**config.mk**
```make
export PLATFORM = asap7
export DESIGN_NAME = mul_share_arb_flat
export DESIGN_NICKNAME = d
export VERILOG_FILES = /design/src/rtl/mul_share_arb_if.sv /design/src/rtl/mul_share_arb.sv /design/src/flat_wrapper.sv
export SDC_FILE = /design/constraint.sdc
export NUM_CORES = 1
export LEC_CHECK = 0
export BUFFER_PORTS_ARGS = -buffer_cell BUFx2_ASAP7_75t_R
export CAP_MARGIN = 0
export CORE_UTILIZATION = 35
export CORNER = WC
export DETAILED_ROUTE_END_ITERATION = 10
export GPL_ROUTABILITY_DRIVEN = 0
export PLACE_DENSITY = 0.58
export SYNTH_ARGS = -nofsm -noshare
export SYNTH_HDL_FRONTEND = slang
export SYNTH_SLANG_ARGS = --single-unit
```
**constraint.sdc**
```tcl
# times in ps, capacitances in fF
create_clock -name i_clk -period 1208 [get_ports i_clk]
set_input_delay 120.8 -clock i_clk [delete_from_list [all_inputs] [get_ports i_clk]]
set_output_delay 120.8 -clock i_clk [all_outputs]
set_load 3 [all_outputs]
```
**src/rtl/mul_share_arb_if.sv**
```systemverilog
// mul_share_arb_if: requester, shared-multiplier and response signals of the
// mul_share_arb block, bundled as one port.
//   master : operand sources, the combinational multiplier and the response sink
//   slave  : the arbiter/sequencer itself
interface mul_share_arb_if #(
    parameter int NREQ = 4,
    parameter int W    = 12,
    parameter int PW   = 22,
    parameter int IDW  = $clog2(NREQ)
);
    logic [NREQ-1:0]   req_valid;
    logic [NREQ-1:0]   req_ready;
    logic [NREQ*W-1:0] req_a;
    logic [NREQ*W-1:0] req_b;
    logic [W-1:0]      mul_a;
    logic [W-1:0]      mul_b;
    logic [PW-1:0]     mul_p;
    logic              rsp_valid;
    logic              rsp_ready;
    logic [IDW-1:0]    rsp_id;
    logic [PW-1:0]     rsp_p;

    modport master (
        output req_valid, req_a, req_b, mul_p, rsp_ready,
        input  req_ready, mul_a, mul_b, rsp_valid, rsp_id, rsp_p
    );

    modport slave (
        input  req_valid, req_a, req_b, mul_p, rsp_ready,
        output req_ready, mul_a, mul_b, rsp_valid, rsp_id, rsp_p
    );
endinterface

```
**src/rtl/mul_share_arb.sv**
```systemverilog
// mul_share_arb: shares one combinational multiplier among NREQ requesters.
// A winner is granted in IDLE, its operands are registered onto mul_a/mul_b,
// the product is captured after MUL_LAT cycles and returned with the winner's
// index on a valid/ready response port.
// Build option: define MUL_SHARE_FIXED_PRIO_EN for fixed priority (lowest
// asserted index wins); default is round robin starting at ptr.
//
// state | meaning
// IDLE  | waiting for a request; grant and operand latch happen here
// ISSUE | operands on the multiplier, counting down the settle time
// DONE  | product held on the response port until rsp_ready
module mul_share_arb #(
    parameter int NREQ    = 4,
    parameter int W       = 12,
    parameter int PW      = 22,
    parameter int MUL_LAT = 1
) (
    input  logic             i_clk,
    input  logic             i_rst,
    mul_share_arb_if.slave   bus,
    output logic             o_busy
);
    localparam int IDW = (NREQ > 1) ? $clog2(NREQ) : 1;
    localparam int CW  = (MUL_LAT > 1) ? $clog2(MUL_LAT) : 1;

    typedef enum logic [1:0] {
        IDLE  = 2'd0,
        ISSUE = 2'd1,
        DONE  = 2'd2
    } state_t;

    state_t         r_state;
    state_t         w_state_nxt;
    logic [CW-1:0]  r_cnt;
    logic [W-1:0]   r_mul_a;
    logic [W-1:0]   r_mul_b;
    logic [PW-1:0]  r_rsp_p;
    logic [IDW-1:0] r_rsp_id;
`ifndef MUL_SHARE_FIXED_PRIO_EN
    logic [IDW-1:0] r_ptr;
`endif
    logic           w_any;
    logic [IDW-1:0] w_gnt;
    logic           w_take;
    logic           w_rsp_valid;

    // Winner search: first asserted valid starting from ptr (or from 0 in fixed mode)
    always_comb begin
        int v_idx;
        v_idx = 0;
        w_any = 1'b0;
        w_gnt = '0;
        for (int k = 0; k < NREQ; k++) begin
`ifdef MUL_SHARE_FIXED_PRIO_EN
            v_idx = k;
`else
            v_idx = int'(r_ptr) + k;
            if (v_idx >= NREQ) v_idx = v_idx - NREQ;
`endif
            if (!w_any && bus.req_valid[v_idx]) begin
                w_any = 1'b1;
                w_gnt = IDW'(v_idx);
            end
        end
    end

    // No grant while reset is asserted, even though the state already reads IDLE
    assign w_take = (r_state == IDLE) && w_any && !i_rst;

    // One-hot ready to the winner only
    always_comb begin
        bus.req_ready = '0;
        if (w_take) bus.req_ready[w_gnt] = 1'b1;
    end

    // Next-state and response-valid decode
    always_comb begin
        w_state_nxt = r_state;
        w_rsp_valid = 1'b0;
        case (r_state)
            IDLE:  if (w_take) w_state_nxt = ISSUE;
            ISSUE: if (r_cnt == '0) w_state_nxt = DONE;
            DONE: begin
                w_rsp_valid = 1'b1;
                if (bus.rsp_ready) w_state_nxt = IDLE;
            end
            default: w_state_nxt = IDLE;
        endcase
    end

    // State register
    always_ff @(posedge i_clk) begin
        if (i_rst) r_state <= IDLE;
        else       r_state <= w_state_nxt;
    end

    // Operand latch, settle counter, product capture and round-robin pointer
    always_ff @(posedge i_clk) begin
        if (i_rst) begin
            r_cnt    <= '0;
            r_mul_a  <= '0;
            r_mul_b  <= '0;
            r_rsp_p  <= '0;
            r_rsp_id <= '0;
`ifndef MUL_SHARE_FIXED_PRIO_EN
            r_ptr    <= '0;
`endif
        end else begin
            case (r_state)
                IDLE: begin
                    if (w_take) begin
                        r_mul_a  <= bus.req_a[int'(w_gnt)*W +: W];
                        r_mul_b  <= bus.req_b[int'(w_gnt)*W +: W];
                        r_rsp_id <= w_gnt;
                        r_cnt    <= CW'(MUL_LAT - 1);
`ifndef MUL_SHARE_FIXED_PRIO_EN
                        r_ptr    <= (int'(w_gnt) == NREQ - 1) ? '0 : w_gnt + 1'b1;
`endif
                    end
                end
                ISSUE: begin
                    if (r_cnt == '0) r_rsp_p <= bus.mul_p;
                    else             r_cnt   <= r_cnt - 1'b1;
                end
                default: ;
            endcase
        end
    end

    assign bus.mul_a     = r_mul_a;
    assign bus.mul_b     = r_mul_b;
    assign bus.rsp_p     = r_rsp_p;
    assign bus.rsp_id    = r_rsp_id;
    assign bus.rsp_valid = w_rsp_valid;
    assign o_busy        = (r_state != IDLE);
endmodule

```
**src/flat_wrapper.sv**
```systemverilog
// flat-port wrapper written by rule: the top's interface ports become plain ports
module mul_share_arb_flat 
#(
    parameter int NREQ    = 4,
    parameter int W       = 12,
    parameter int PW      = 22,
    parameter int MUL_LAT = 1
)
  (i_clk, i_rst, o_busy, bus_req_valid, bus_req_a, bus_req_b, bus_mul_p, bus_rsp_ready, bus_req_ready, bus_mul_a, bus_mul_b, bus_rsp_valid, bus_rsp_id, bus_rsp_p);
  mul_share_arb_if #(.NREQ(NREQ), .W(W), .PW(PW), .IDW((2))) bus_i ();
  input  logic i_clk;
  input  logic i_rst;
  output logic o_busy;
  input wire logic [$bits(bus_i.req_valid)-1:0] bus_req_valid;
  input wire logic [$bits(bus_i.req_a)-1:0] bus_req_a;
  input wire logic [$bits(bus_i.req_b)-1:0] bus_req_b;
  input wire logic [$bits(bus_i.mul_p)-1:0] bus_mul_p;
  input wire logic [$bits(bus_i.rsp_ready)-1:0] bus_rsp_ready;
  output wire logic [$bits(bus_i.req_ready)-1:0] bus_req_ready;
  output wire logic [$bits(bus_i.mul_a)-1:0] bus_mul_a;
  output wire logic [$bits(bus_i.mul_b)-1:0] bus_mul_b;
  output wire logic [$bits(bus_i.rsp_valid)-1:0] bus_rsp_valid;
  output wire logic [$bits(bus_i.rsp_id)-1:0] bus_rsp_id;
  output wire logic [$bits(bus_i.rsp_p)-1:0] bus_rsp_p;
  assign bus_i.req_valid = bus_req_valid;
  assign bus_i.req_a = bus_req_a;
  assign bus_i.req_b = bus_req_b;
  assign bus_i.mul_p = bus_mul_p;
  assign bus_i.rsp_ready = bus_rsp_ready;
  assign bus_req_ready = bus_i.req_ready;
  assign bus_mul_a = bus_i.mul_a;
  assign bus_mul_b = bus_i.mul_b;
  assign bus_rsp_valid = bus_i.rsp_valid;
  assign bus_rsp_id = bus_i.rsp_id;
  assign bus_rsp_p = bus_i.rsp_p;
  mul_share_arb #(.NREQ(NREQ), .W(W), .PW(PW), .MUL_LAT(MUL_LAT)) u_core (.i_clk(i_clk), .i_rst(i_rst), .bus(bus_i), .o_busy(o_busy));
endmodule
```
* Yosys cells after proc, flatten, opt, wreduce, memory -nomap -nowiden
Cells that the tools add are included.
Storage, ports and cells: flip-flop bits (word level) 53, bits in latches 0, bits in writable memories 0, bits in read-only memories 0, bits of input ports 125, output and inout bits 54, memories 0
Operators by class: $add $sub $neg 9, multipliers 1, div/mod/pow operators 0, $lt $le $gt $ge 10, eq/ne operators 6, shift-type cells 2, muxes and demuxes 36, bitwise operators 1, reduce and logical (&&, ||, !) cells 17
Operators by type and width (number):
- 32-bit by 4-bit < comparator with 1-bit output (second input constant) | 4
- 32-bit two-way mux | 4
- 32-bit by 4-bit greater-or-equal comparator with 1-bit output (second input constant) | 3
- 48-bit by 32-bit variable part select with 12-bit output | 2
- 32-bit by 4-bit subtractor with 32-bit output (second input constant) | 3
- 1-bit two-way mux | 16
- 2-bit two-way mux | 8
- 1-bit binary-select mux with 2-bit select | 4
- 2-bit by 2-bit adder with 3-bit output (second input constant) | 2
- 1-bit logical AND | 6
- 2-bit case mux with 3 select lines | 1
- 2-bit AND reduction | 3
- 2-bit by 1-bit == test with 1-bit output (second input constant) | 2
- 1-bit logical NOT | 4
- 2-bit by 2-bit multiplier with 4-bit output (second input constant) | 1
- 4-bit two-way mux | 1
- 2-bit inequality test (second input constant) | 2
- 2-bit nonzero test | 2
- 2-bit by 3-bit subtractor with 4-bit output (second input constant) | 1
- 2-bit by 1-bit adder with 3-bit output (second input constant) | 1
- 2-bit by 3-bit greater-or-equal comparator with 1-bit output (second input constant) | 1
- 2-bit by 3-bit < comparator with 1-bit output (second input constant) | 1
- 3-bit AND reduction | 1
- 2-bit by 1-bit adder with 2-bit output (second input constant) | 1
- 8 further kinds | 8

* Logic depth before layout (Yosys ltp)
Gate-level depths: netlist of run 1.
word-level depth 20, depth in mapped cells 9

* Worst setup path before layout of run 1
Ideal clock, no wire load.
path type in2out, from input bus_req_valid[2], to output bus_req_ready[1], arrival 407.5 ps, data required time 1087.2 ps, slack 679.7 ps, stages on the path 8, path buffers 3, path through BUFx6f OR4x1 BUFx6f NAND3x2 INVx4 OA31x2 BUFx6f AND2x2
On the way: cells in the longest elaborated chain, start to end 18
Ends and longest elaborated chain:
- start, declared | line flat_wrapper.sv:14 | input wire logic [$bits(bus_i.req_valid)-1:0] bus_req_valid;
- 1-bit binary-select mux with 2-bit select | line mul_share_arb.sv:60 | if (!w_any && bus.req_valid[v_idx]) begin
- 1-bit two-way mux (not written as such) (2 in series) | line mul_share_arb.sv:60
- 1-bit two-way mux | line mul_share_arb.sv:60
- 1-bit logical NOT | line mul_share_arb.sv:60
- 1-bit logical AND | line mul_share_arb.sv:60
- 1-bit two-way mux | line mul_share_arb.sv:60
- 1-bit logical NOT | line mul_share_arb.sv:60
- 1-bit logical AND | line mul_share_arb.sv:60
- 1-bit two-way mux | line mul_share_arb.sv:60
- 1-bit logical NOT | line mul_share_arb.sv:60
- 1-bit logical AND | line mul_share_arb.sv:60
- 2-bit two-way mux | line mul_share_arb.sv:60
- 2-bit by 3-bit < comparator with 1-bit output (not written as such) or 2-bit by 1-bit greater-or-equal comparator with 1-bit output (tied branches) | line mul_share_arb.sv:73 | if (w_take) bus.req_ready[w_gnt] = 1'b1;
- 1-bit logical AND (not written as such) | line mul_share_arb.sv:73
- 1-bit two-way mux (not written as such) | line mul_share_arb.sv:73
- 1-bit demux with 2-bit select | line mul_share_arb.sv:73
- 4-bit two-way mux (*) | line mul_share_arb.sv:73
- end, declared | line flat_wrapper.sv:19 | output wire logic [$bits(bus_i.req_ready)-1:0] bus_req_ready;
Every way passes the cells marked *; elsewhere a longest branch is shown, timed or not. The select of a mux whose other input is x is not followed.

* Final worst setup path of run 1
from register u_core.r_ptr[1], to output bus_req_ready[3]
On the way: cells in the longest elaborated chain, start to end 20
Ends and longest elaborated chain:
- start, declared | line mul_share_arb.sv:40 | logic [IDW-1:0] r_ptr;
- start signal, assigned | line mul_share_arb.sv:117 | r_ptr <= (int'(w_gnt) == NREQ - 1) ? '0 : w_gnt + 1'b1;
- parallel branches: the longest is 19 deep, another holds 32-bit by 4-bit subtractor with 32-bit output
- 4-bit two-way mux (*) | line mul_share_arb.sv:73
Mark *: on every way between the ends. The select of a mux whose other input is x is not followed.

==> impl_metrics.prom, run 1 <==
# TYPE chip_impl_metric gauge
chip_impl_info{name="min_from",value="i_rst"} 1
chip_impl_metric{name="wl_m4",unit="um"} 189
chip_impl_metric{name="cp_max_fo",unit=""} 36
chip_impl_metric{name="timing.critical_path.buf_inv",unit=""} 3
chip_impl_metric{name="hpwl",unit="mm"} 1.29
chip_impl_metric{name="synth-seq-cells",unit=""} 52
chip_impl_metric{name="cp_num_cells",unit=""} 8
chip_impl_metric{name="period_share",unit=""} 0.648
chip_impl_metric{name="final-setup-viol-count",unit=""} 0
chip_impl_metric{name="synth_sequential_area_ratio",unit=""} 0.242
chip_impl_metric{name="layout_overhead_on_the_synthesized_area",unit="%"} 18.9
chip_impl_metric{name="io_buffer_count",unit=""} 178
chip_impl_info{name="cts_tree",value="built"} 1
chip_impl_metric{name="final_cell_count_no_fill",unit=""} 731
chip_impl_metric{name="detail_route.drc_violations",unit=""} 0
chip_impl_metric{name="antenna_cells_inserted",unit=""} 0
chip_impl_metric{name="grt_ovf",unit=""} 0
chip_impl_info{name="rsz0062_at_grt",value="false"} 1
chip_impl_metric{name="synth_cell_area",unit="sq um"} 62.7
chip_impl_metric{name="place.detailed.instances",unit=""} 723
chip_impl_info{name="worst_setup_path_end_kind",value="primary output"} 1
chip_impl_metric{name="floorplan.initialDensity",unit=""} 0.355
chip_impl_metric{name="cpPeakStageDelay",unit="ps"} 101
chip_impl_metric{name="postSynthCellCount",unit=""} 515
chip_impl_metric{name="drt_iter0_drc",unit=""} 122
chip_impl_metric{name="ioPinCount",unit=""} 179
chip_impl_metric{name="drtAntennaViolNets",unit=""} 0
chip_impl_info{name="start_kind",value="flop"} 1
chip_impl_metric{name="std_cell_rows",unit=""} 49
chip_impl_metric{name="slew_headroom",unit=""} 0.203
chip_impl_metric{name="syn_area_per_cell",unit="sq um"} 0.122
chip_impl_info{name="timing.critical_path.mode_cell",value="BUFx2"} 1
chip_impl_metric{name="synth_warnings",unit=""} 1
chip_impl_metric{name="slew_of_the_pin_with_the_lowest_slew_margin",unit="ps"} 255
chip_impl_info{name="cts.root.buffer_cell",value="BUFx4"} 1
chip_impl_metric{name="final_period_minus_worst_setup_slack",unit="ps"} 783
chip_impl_metric{name="global_route.usage.total",unit=""} 0.0831
chip_impl_metric{name="finalNetCount",unit=""} 757
chip_impl_metric{name="cts.repair.resized",unit=""} 0
chip_impl_metric{name="ctsHoldBuffers",unit=""} 0
chip_impl_info{name="maxUsedRoutingLayer",value="M5"} 1
chip_impl_info{name="timing.hold.worst.class",value="in2reg"} 1
chip_impl_metric{name="crit_required",unit="ps"} 1087
chip_impl_metric{name="post_cts_repair_setup_buffers",unit=""} 0
chip_impl_metric{name="ff2ff_path_depth",unit=""} 6
chip_impl_info{name="cp-endpoint",value="bus_req_ready[3]"} 1
chip_impl_info{name="worstPathCellList",value="BUFx2, OAI21x1, AOI211x1, BUFx2, AO21x1, AND2x2, AND2x2, BUFx2"} 1
chip_impl_metric{name="number_of_global_route_vias_before_repair",unit=""} 4907
chip_impl_metric{name="critical_path_arrival",unit="ps"} 662
chip_impl_metric{name="synth.lib_cells_used.distinct",unit=""} 32
chip_impl_info{name="r2r_path_end",value="u_core.bus.mul_a[5]"} 1
chip_impl_metric{name="route.detailed.wl_per_inst",unit="um"} 2.26
chip_impl_info{name="run_status",value="completed"} 1
chip_impl_metric{name="m3RoutedLength",unit="um"} 722
chip_impl_metric{name="setup.reg_to_reg.worst_slack",unit="ps"} 641
chip_impl_metric{name="skew",unit="ps"} 6.47
chip_impl_metric{name="path_clk_slew",unit="ps"} 51
chip_impl_metric{name="finalSetupTns",unit="ps"} 0
chip_impl_metric{name="grt_pass1_wl",unit="mm"} 2.49
chip_impl_metric{name="achievable-frequency",unit="MHz"} 1280
chip_impl_metric{name="via_count",unit=""} 5284
chip_impl_metric{name="die_w",unit="um"} 15.4
chip_impl_metric{name="m2Wirelength",unit="um"} 649
chip_impl_metric{name="floorplan.die_area",unit="sq um"} 237
chip_impl_metric{name="final_hold_viol_count",unit=""} 0
chip_impl_metric{name="number_of_buffers_created_by_cts",unit=""} 5
chip_impl_metric{name="die-height",unit="um"} 15.4
chip_impl_metric{name="vdd.ir_drop.worst",unit="uV"} 621
chip_impl_metric{name="final_max_slew_viol_count",unit=""} 0
chip_impl_metric{name="routed_wirelength",unit="mm"} 1.65
chip_impl_info{name="cp-startpoint",value="u_core.r_ptr[1]"} 1
chip_impl_info{name="worst_path_dominant_cell_family",value="buffers and inverters"} 1
chip_impl_metric{name="clock_latency",unit="ps"} 89
chip_impl_metric{name="post_route_cells_drive_above_1_share",unit=""} 0.586
chip_impl_info{name="timing.rr.start",value="u_core.r_ptr[1]"} 1
chip_impl_metric{name="p_leak",unit="uW"} 0.867
chip_impl_metric{name="viasPerCell",unit=""} 7.23
chip_impl_info{name="timing.critical_path.slowest_stage_cell",value="BUFx2"} 1
chip_impl_metric{name="cts_htree_levels",unit=""} 2
chip_impl_metric{name="max-clock-path-buffers",unit=""} 2
chip_impl_metric{name="design.core.area",unit="sq um"} 176
chip_impl_metric{name="cap_violations",unit=""} 0
chip_impl_metric{name="drt-pass1-iter-count",unit=""} 3
chip_impl_metric{name="clock_sink_count",unit=""} 52
chip_impl_metric{name="grt_max_degree",unit=""} 37
chip_impl_info{name="timing.setup.critical_path_class",value="reg2out"} 1
chip_impl_metric{name="pwr_density_cell",unit="mW/mm^2"} 2080
chip_impl_metric{name="syn_nets",unit=""} 640
[logic make-up (layout without fill, tap and decap cells)]
group                  Yosys count  after routing  share of synthesized area
buffers and inverters          177            295                      0.166
AO/OA/AOI/OAI                  237            237                      0.516
XOR/XNOR                         1              1                    0.00256
flip-flops                      52             52                      0.242
AND/OR/NAND/NOR                 48             48                     0.0728
[stage by stage]
step	utilization	total power [uW]	hold slack, ps	setup WS, ps	instance area [sq um]
after floorplan	-	116	112	680	62.7
after global placement	0.414	128	98.3	487	73.1
after detailed placement	0.414	128	97.9	478	73.1
after CTS	0.422	156	36.4	422	74.5
after global routing	0.422	160	33.6	393	74.5
final	0.422	155	40.3	425	74.5
[report_power, final]
part / total [uW] / switching (uW) / internal, uW
Sequential: 51.2 / 2.32 / 48.7
Combinational: 75.1 / 38.1 / 36.3
Clock: 28.4 / 14.9 / 13.5
Total: 155 / 55.4 / 98.4
[cells in the final DEF, fill, tap and decap left out]
cell,n
OA21x2,30
AO31x2,15
AOI221x1,2
OAI21x1,2
OR4x1,2
NOR2x1,2
OA31x2,1
NAND3x2,1
XNOR2x2,1
NAND2x1,4
BUFx4,5
AO211x2,15
DFFHQNx1,52
AND4x1,9
AND2x2,9
AO21x1,50
OA211x2,78
CKINVDCx5p33,1
AND3x1,3
INVx1,99
BUFx2,185
OR2x2,1
AOI22x1,14
AO222x2,10
INVx2,2
INVx4,1
AOI21x1,1
BUFx24,1
OA221x2,14
AOI211x1,2
AO221x1,3
OR3x1,17
INVx6,1
[per-layer routing]
layer	up-vias	track usage
M4	101	0.0325
M3	364	0.155
M2	2746	0.190
M5	0	0.0291
M1	2073	-
M7	-	0
M6	0	0
[Yosys cell counts]
| cell | n | area (sq um) |
|---|---|---|
| AND3x1 | 3 | 0.262 |
| OR3x1 | 17 | 1.49 |
| AND2x2 | 9 | 0.787 |
| INVx1 | 99 | 4.33 |
| BUFx4f | 2 | 0.233 |
| AO211x2 | 15 | 3.50 |
| AND4x1 | 9 | 0.919 |
| AOI221x1 | 2 | 0.408 |
| OA211x2 | 78 | 9.10 |
| DFFHQNx1 | 52 | 15.2 |
| AO222x2 | 10 | 1.75 |
| NAND3x2 | 1 | 0.292 |
| AOI22x1 | 14 | 2.04 |
| OR2x2 | 1 | 0.0875 |
| OAI21x1 | 2 | 0.233 |
| OA221x2 | 14 | 3.27 |
| AO21x1 | 50 | 4.37 |
| BUFx3 | 3 | 0.262 |
| NOR2x1 | 2 | 0.175 |
| OR4x1 | 2 | 0.204 |
| AOI211x1 | 2 | 0.350 |
| AO221x1 | 3 | 0.437 |
| NAND2x1 | 4 | 0.350 |
| AO31x2 | 15 | 3.50 |
| AOI21x1 | 1 | 0.117 |
| XNOR2x2 | 1 | 0.160 |
| OA31x2 | 1 | 0.219 |
| BUFx6f | 4 | 0.583 |
| BUFx2 | 66 | 4.81 |
| INVx2 | 2 | 0.117 |
| OA21x2 | 30 | 3.06 |
| INVx4 | 1 | 0.0875 |
[registers in the layout (all words and copies together) (netlist names)]
register and flops:
u_core.bus.mul_a 12, u_core.r_ptr 2, u_core.r_state 2, u_core.bus.rsp_id 2, u_core.bus.rsp_p 22, u_core.bus.mul_b 12
[area by class of cell]
type	count	area [sq um]
fillers	930	102
multi-input cells	286	37.1
flip-flops and latches	52	15.2
repair buffers	185	13.5
inverters	102	4.53
well taps	98	2.86
clock buffers	6	0.948
clock inverters	2	0.437
[how the worst min path moves through the flow]
stage | endpoint | depth (start not counted)
after detailed placement | u_core.bus.rsp_id[1] | 2
after global placement | u_core.bus.rsp_id[1] | 2
after CTS | u_core.r_state[1] | 2
final | u_core.r_state[1] | 2
after floorplan | u_core.r_state[1] | 1
after global routing | u_core.r_state[1] | 2
No activity file was read; power rests on OpenSTA's default activity.
==> inputs of run 2 (changes only) <==
--- a/config.mk
+++ b/config.mk
@@ -11,7 +11,7 @@
 export CORNER = WC
 export DETAILED_ROUTE_END_ITERATION = 10
 export GPL_ROUTABILITY_DRIVEN = 0
-export PLACE_DENSITY = 0.58
+export PLACE_DENSITY = 0.6
 export SYNTH_ARGS = -nofsm -noshare
 export SYNTH_HDL_FRONTEND = slang
 export SYNTH_SLANG_ARGS = --single-unit
==> constraint.sdc (replaced) <==
# times in ps, capacitances in fF
create_clock -name i_clk -period 630 [get_ports i_clk]
set_input_delay 63 -clock i_clk [delete_from_list [all_inputs] [get_ports i_clk]]
set_output_delay 63 -clock i_clk [all_outputs]
set_load 3 [all_outputs]
==> impl_metrics.prom, run 2 (synthesis gave the netlist of run 1 again) <==
# TYPE chip_impl_metric gauge
chip_impl_metric{name="die_w",unit="um"} 15.4
chip_impl_metric{name="final.fill_count",unit=""} 904
chip_impl_info{name="cts.root.buffer_cell",value="BUFx4"} 1
chip_impl_metric{name="global_route.usage.total",unit=""} 0.0809
chip_impl_metric{name="finalNetCount",unit=""} 763
chip_impl_metric{name="pre_cts_slack",unit="ps"} 119
chip_impl_info{name="start_kind",value="flop"} 1
chip_impl_info{name="timing.setup.critical_path_class",value="reg2out"} 1
chip_impl_metric{name="std_cell_rows",unit=""} 49
chip_impl_metric{name="max_ffs_per_register",unit=""} 22
chip_impl_metric{name="cp_max_fo",unit=""} 15
chip_impl_metric{name="final_max_slew_viol_count",unit=""} 0
chip_impl_info{name="timing.critical_path.mode_cell",value="BUFx2"} 1
chip_impl_metric{name="finish.utilization",unit=""} 0.427
chip_impl_metric{name="route.detailed.wl_per_inst",unit="um"} 2.16
chip_impl_metric{name="die-height",unit="um"} 15.4
chip_impl_metric{name="grt_ovf",unit=""} 0
chip_impl_metric{name="finalSetupTns",unit="ps"} 0
chip_impl_metric{name="pwr_density_cell",unit="mW/mm^2"} 4090
chip_impl_metric{name="stdcell_area",unit="sq um"} 75.3
chip_impl_metric{name="cap_violations",unit=""} 0
chip_impl_metric{name="p_leak",unit="uW"} 0.883
chip_impl_metric{name="drt-pass1-iter-count",unit=""} 4
chip_impl_metric{name="layout_overhead_on_the_synthesized_area",unit="%"} 20.1
chip_impl_metric{name="drt_iter0_drc",unit=""} 112
chip_impl_metric{name="hold_ws",unit="ps"} 4.84
chip_impl_metric{name="timing.critical_path.buf_inv",unit=""} 2
chip_impl_metric{name="final-setup-viol-count",unit=""} 0
chip_impl_metric{name="post_route_cells_drive_above_1_share",unit=""} 0.590
chip_impl_info{name="layout_common_cells",value="BUFx2, INVx1, OA211x2"} 1
chip_impl_info{name="worstPathCellList",value="NAND2x1, OA21x2, AO21x1, BUFx2, AND2x2, BUFx2"} 1
chip_impl_info{name="worst_setup_path_end_kind",value="primary output"} 1
chip_impl_metric{name="slew_headroom",unit=""} 0.253
chip_impl_metric{name="clock_sink_count",unit=""} 52
chip_impl_metric{name="grt_max_degree",unit=""} 53
chip_impl_metric{name="via_count",unit=""} 5301
chip_impl_metric{name="max-clock-path-buffers",unit=""} 2
chip_impl_metric{name="multi_input_comb_area",unit="sq um"} 37.1
chip_impl_metric{name="number_of_global_route_vias_before_repair",unit=""} 4961
chip_impl_metric{name="antenna_cells_inserted",unit=""} 0
chip_impl_metric{name="ioPinCount",unit=""} 179
chip_impl_metric{name="period_share",unit=""} 0.946
chip_impl_metric{name="cpPeakStageDelay",unit="ps"} 123
chip_impl_metric{name="ff_latch_area",unit="sq um"} 15.2
chip_impl_metric{name="slew_of_the_pin_with_the_lowest_slew_margin",unit="ps"} 239
chip_impl_metric{name="final_hold_viol_count",unit=""} 0
chip_impl_metric{name="place_area",unit="sq um"} 73.5
chip_impl_info{name="timing.hold.worst.class",value="in2reg"} 1
chip_impl_metric{name="crit_required",unit="ps"} 567
chip_impl_info{name="run_status",value="completed"} 1
chip_impl_metric{name="detail_route.drc_violations",unit=""} 0
chip_impl_metric{name="path_clk_slew",unit="ps"} 49
chip_impl_metric{name="clock_latency",unit="ps"} 88
chip_impl_metric{name="floorplan.initialDensity",unit=""} 0.355
chip_impl_metric{name="drtAntennaViolNets",unit=""} 0
chip_impl_metric{name="hpwl",unit="mm"} 1.27
chip_impl_metric{name="setup_ws",unit="ps"} 34.1
chip_impl_metric{name="routed_wirelength",unit="mm"} 1.60
chip_impl_info{name="timing.critical_path.slowest_stage_cell",value="DFFHQNx1"} 1
chip_impl_info{name="layout.cells.most_common",value="BUFx2"} 1
chip_impl_metric{name="io_buffer_count",unit=""} 178
chip_impl_metric{name="achievable-frequency",unit="MHz"} 1680
chip_impl_metric{name="grt_pass1_wl",unit="mm"} 2.44
chip_impl_metric{name="design.core.area",unit="sq um"} 176
chip_impl_metric{name="final_period_minus_worst_setup_slack",unit="ps"} 596
chip_impl_info{name="rsz0062_at_grt",value="false"} 1
chip_impl_info{name="cts_tree",value="built"} 1
chip_impl_metric{name="critical_path_arrival",unit="ps"} 533
chip_impl_metric{name="cts_htree_levels",unit=""} 2
chip_impl_metric{name="floorplan.die_area",unit="sq um"} 237
chip_impl_metric{name="skew",unit="ps"} 5.70
chip_impl_metric{name="viasPerCell",unit=""} 7.19
chip_impl_info{name="worst_path_dominant_cell_family",value="compound AO/OA/AOI/OAI gates"} 1
chip_impl_metric{name="number_of_buffers_created_by_cts",unit=""} 5
chip_impl_metric{name="cts.repair.resized",unit=""} 0
chip_impl_metric{name="vdd.ir_drop.worst",unit="uV"} 991
run 2: repair_timing:
item	CTS	global route
endpoints found under the setup margin	0	0
hold buffers	1	0
endpoints found under the hold margin	1	0
setup buffers	0	0
run 2: cell type report:
class / count / share of cell area
Timing Repair Buffer: 191 / 0.185
Clock buffer: 7 / 0.0184
Tap cell: 98 / 0.0380
Inverter: 102 / 0.0602
Sequential cell: 52 / 0.201
Multi-Input combinational cell: 286 / 0.492
Clock inverter: 1 / 0.00426
run 2: final timing paths:
path | slack (ps) | cells after the start | start | endpoint
worst max register to register | 147 | 5 | u_core.r_ptr[1] | u_core.bus.mul_a[6]
worst min register to register | 98 | 2 | u_core.bus.rsp_id[1] | u_core.bus.rsp_id[1]
worst min-delay path | 5 | 3 | bus_rsp_ready | u_core.r_state[1]
worst max-delay path | 34 | 6 | u_core.r_ptr[0] | bus_req_ready[1]
run 2: stage by stage:
| stage | std cells | power (uW) |
|---|---|---|
| 3_3_place_gp | 728 | 244 |
| 2_1_floorplan | 515 | 222 |
| 6_report | 737 | 308 |
| 5_1_grt | 737 | 318 |
| 4_1_cts | 737 | 309 |
| 3_5_place_dp | 728 | 245 |
run 2: worst register-to-register path: cells and delay by family, from the launching register on:
family             cells  stage delay (ps)
DFF                    1              122
AOI/OAI and AO/OA      5              362
run 2: routing by layer:
layer	routed length [um]	up-vias	GRT usage
M7	0	-	0
M6	0	0	0
M5	91	0	0.0298
M4	197	94	0.0314
M3	693	391	0.147
M2	612	2731	0.189
M1	-	2085	-
run 2: power by group:
part | leakage, uW | switching, uW | internal [uW] | total [uW]
clock | 0.0309 | 28.3 | 37.5 | 65.9
sequential | 0.142 | 4.83 | 93.4 | 98.4
combinational | 0.711 | 72.6 | 70.1 | 143
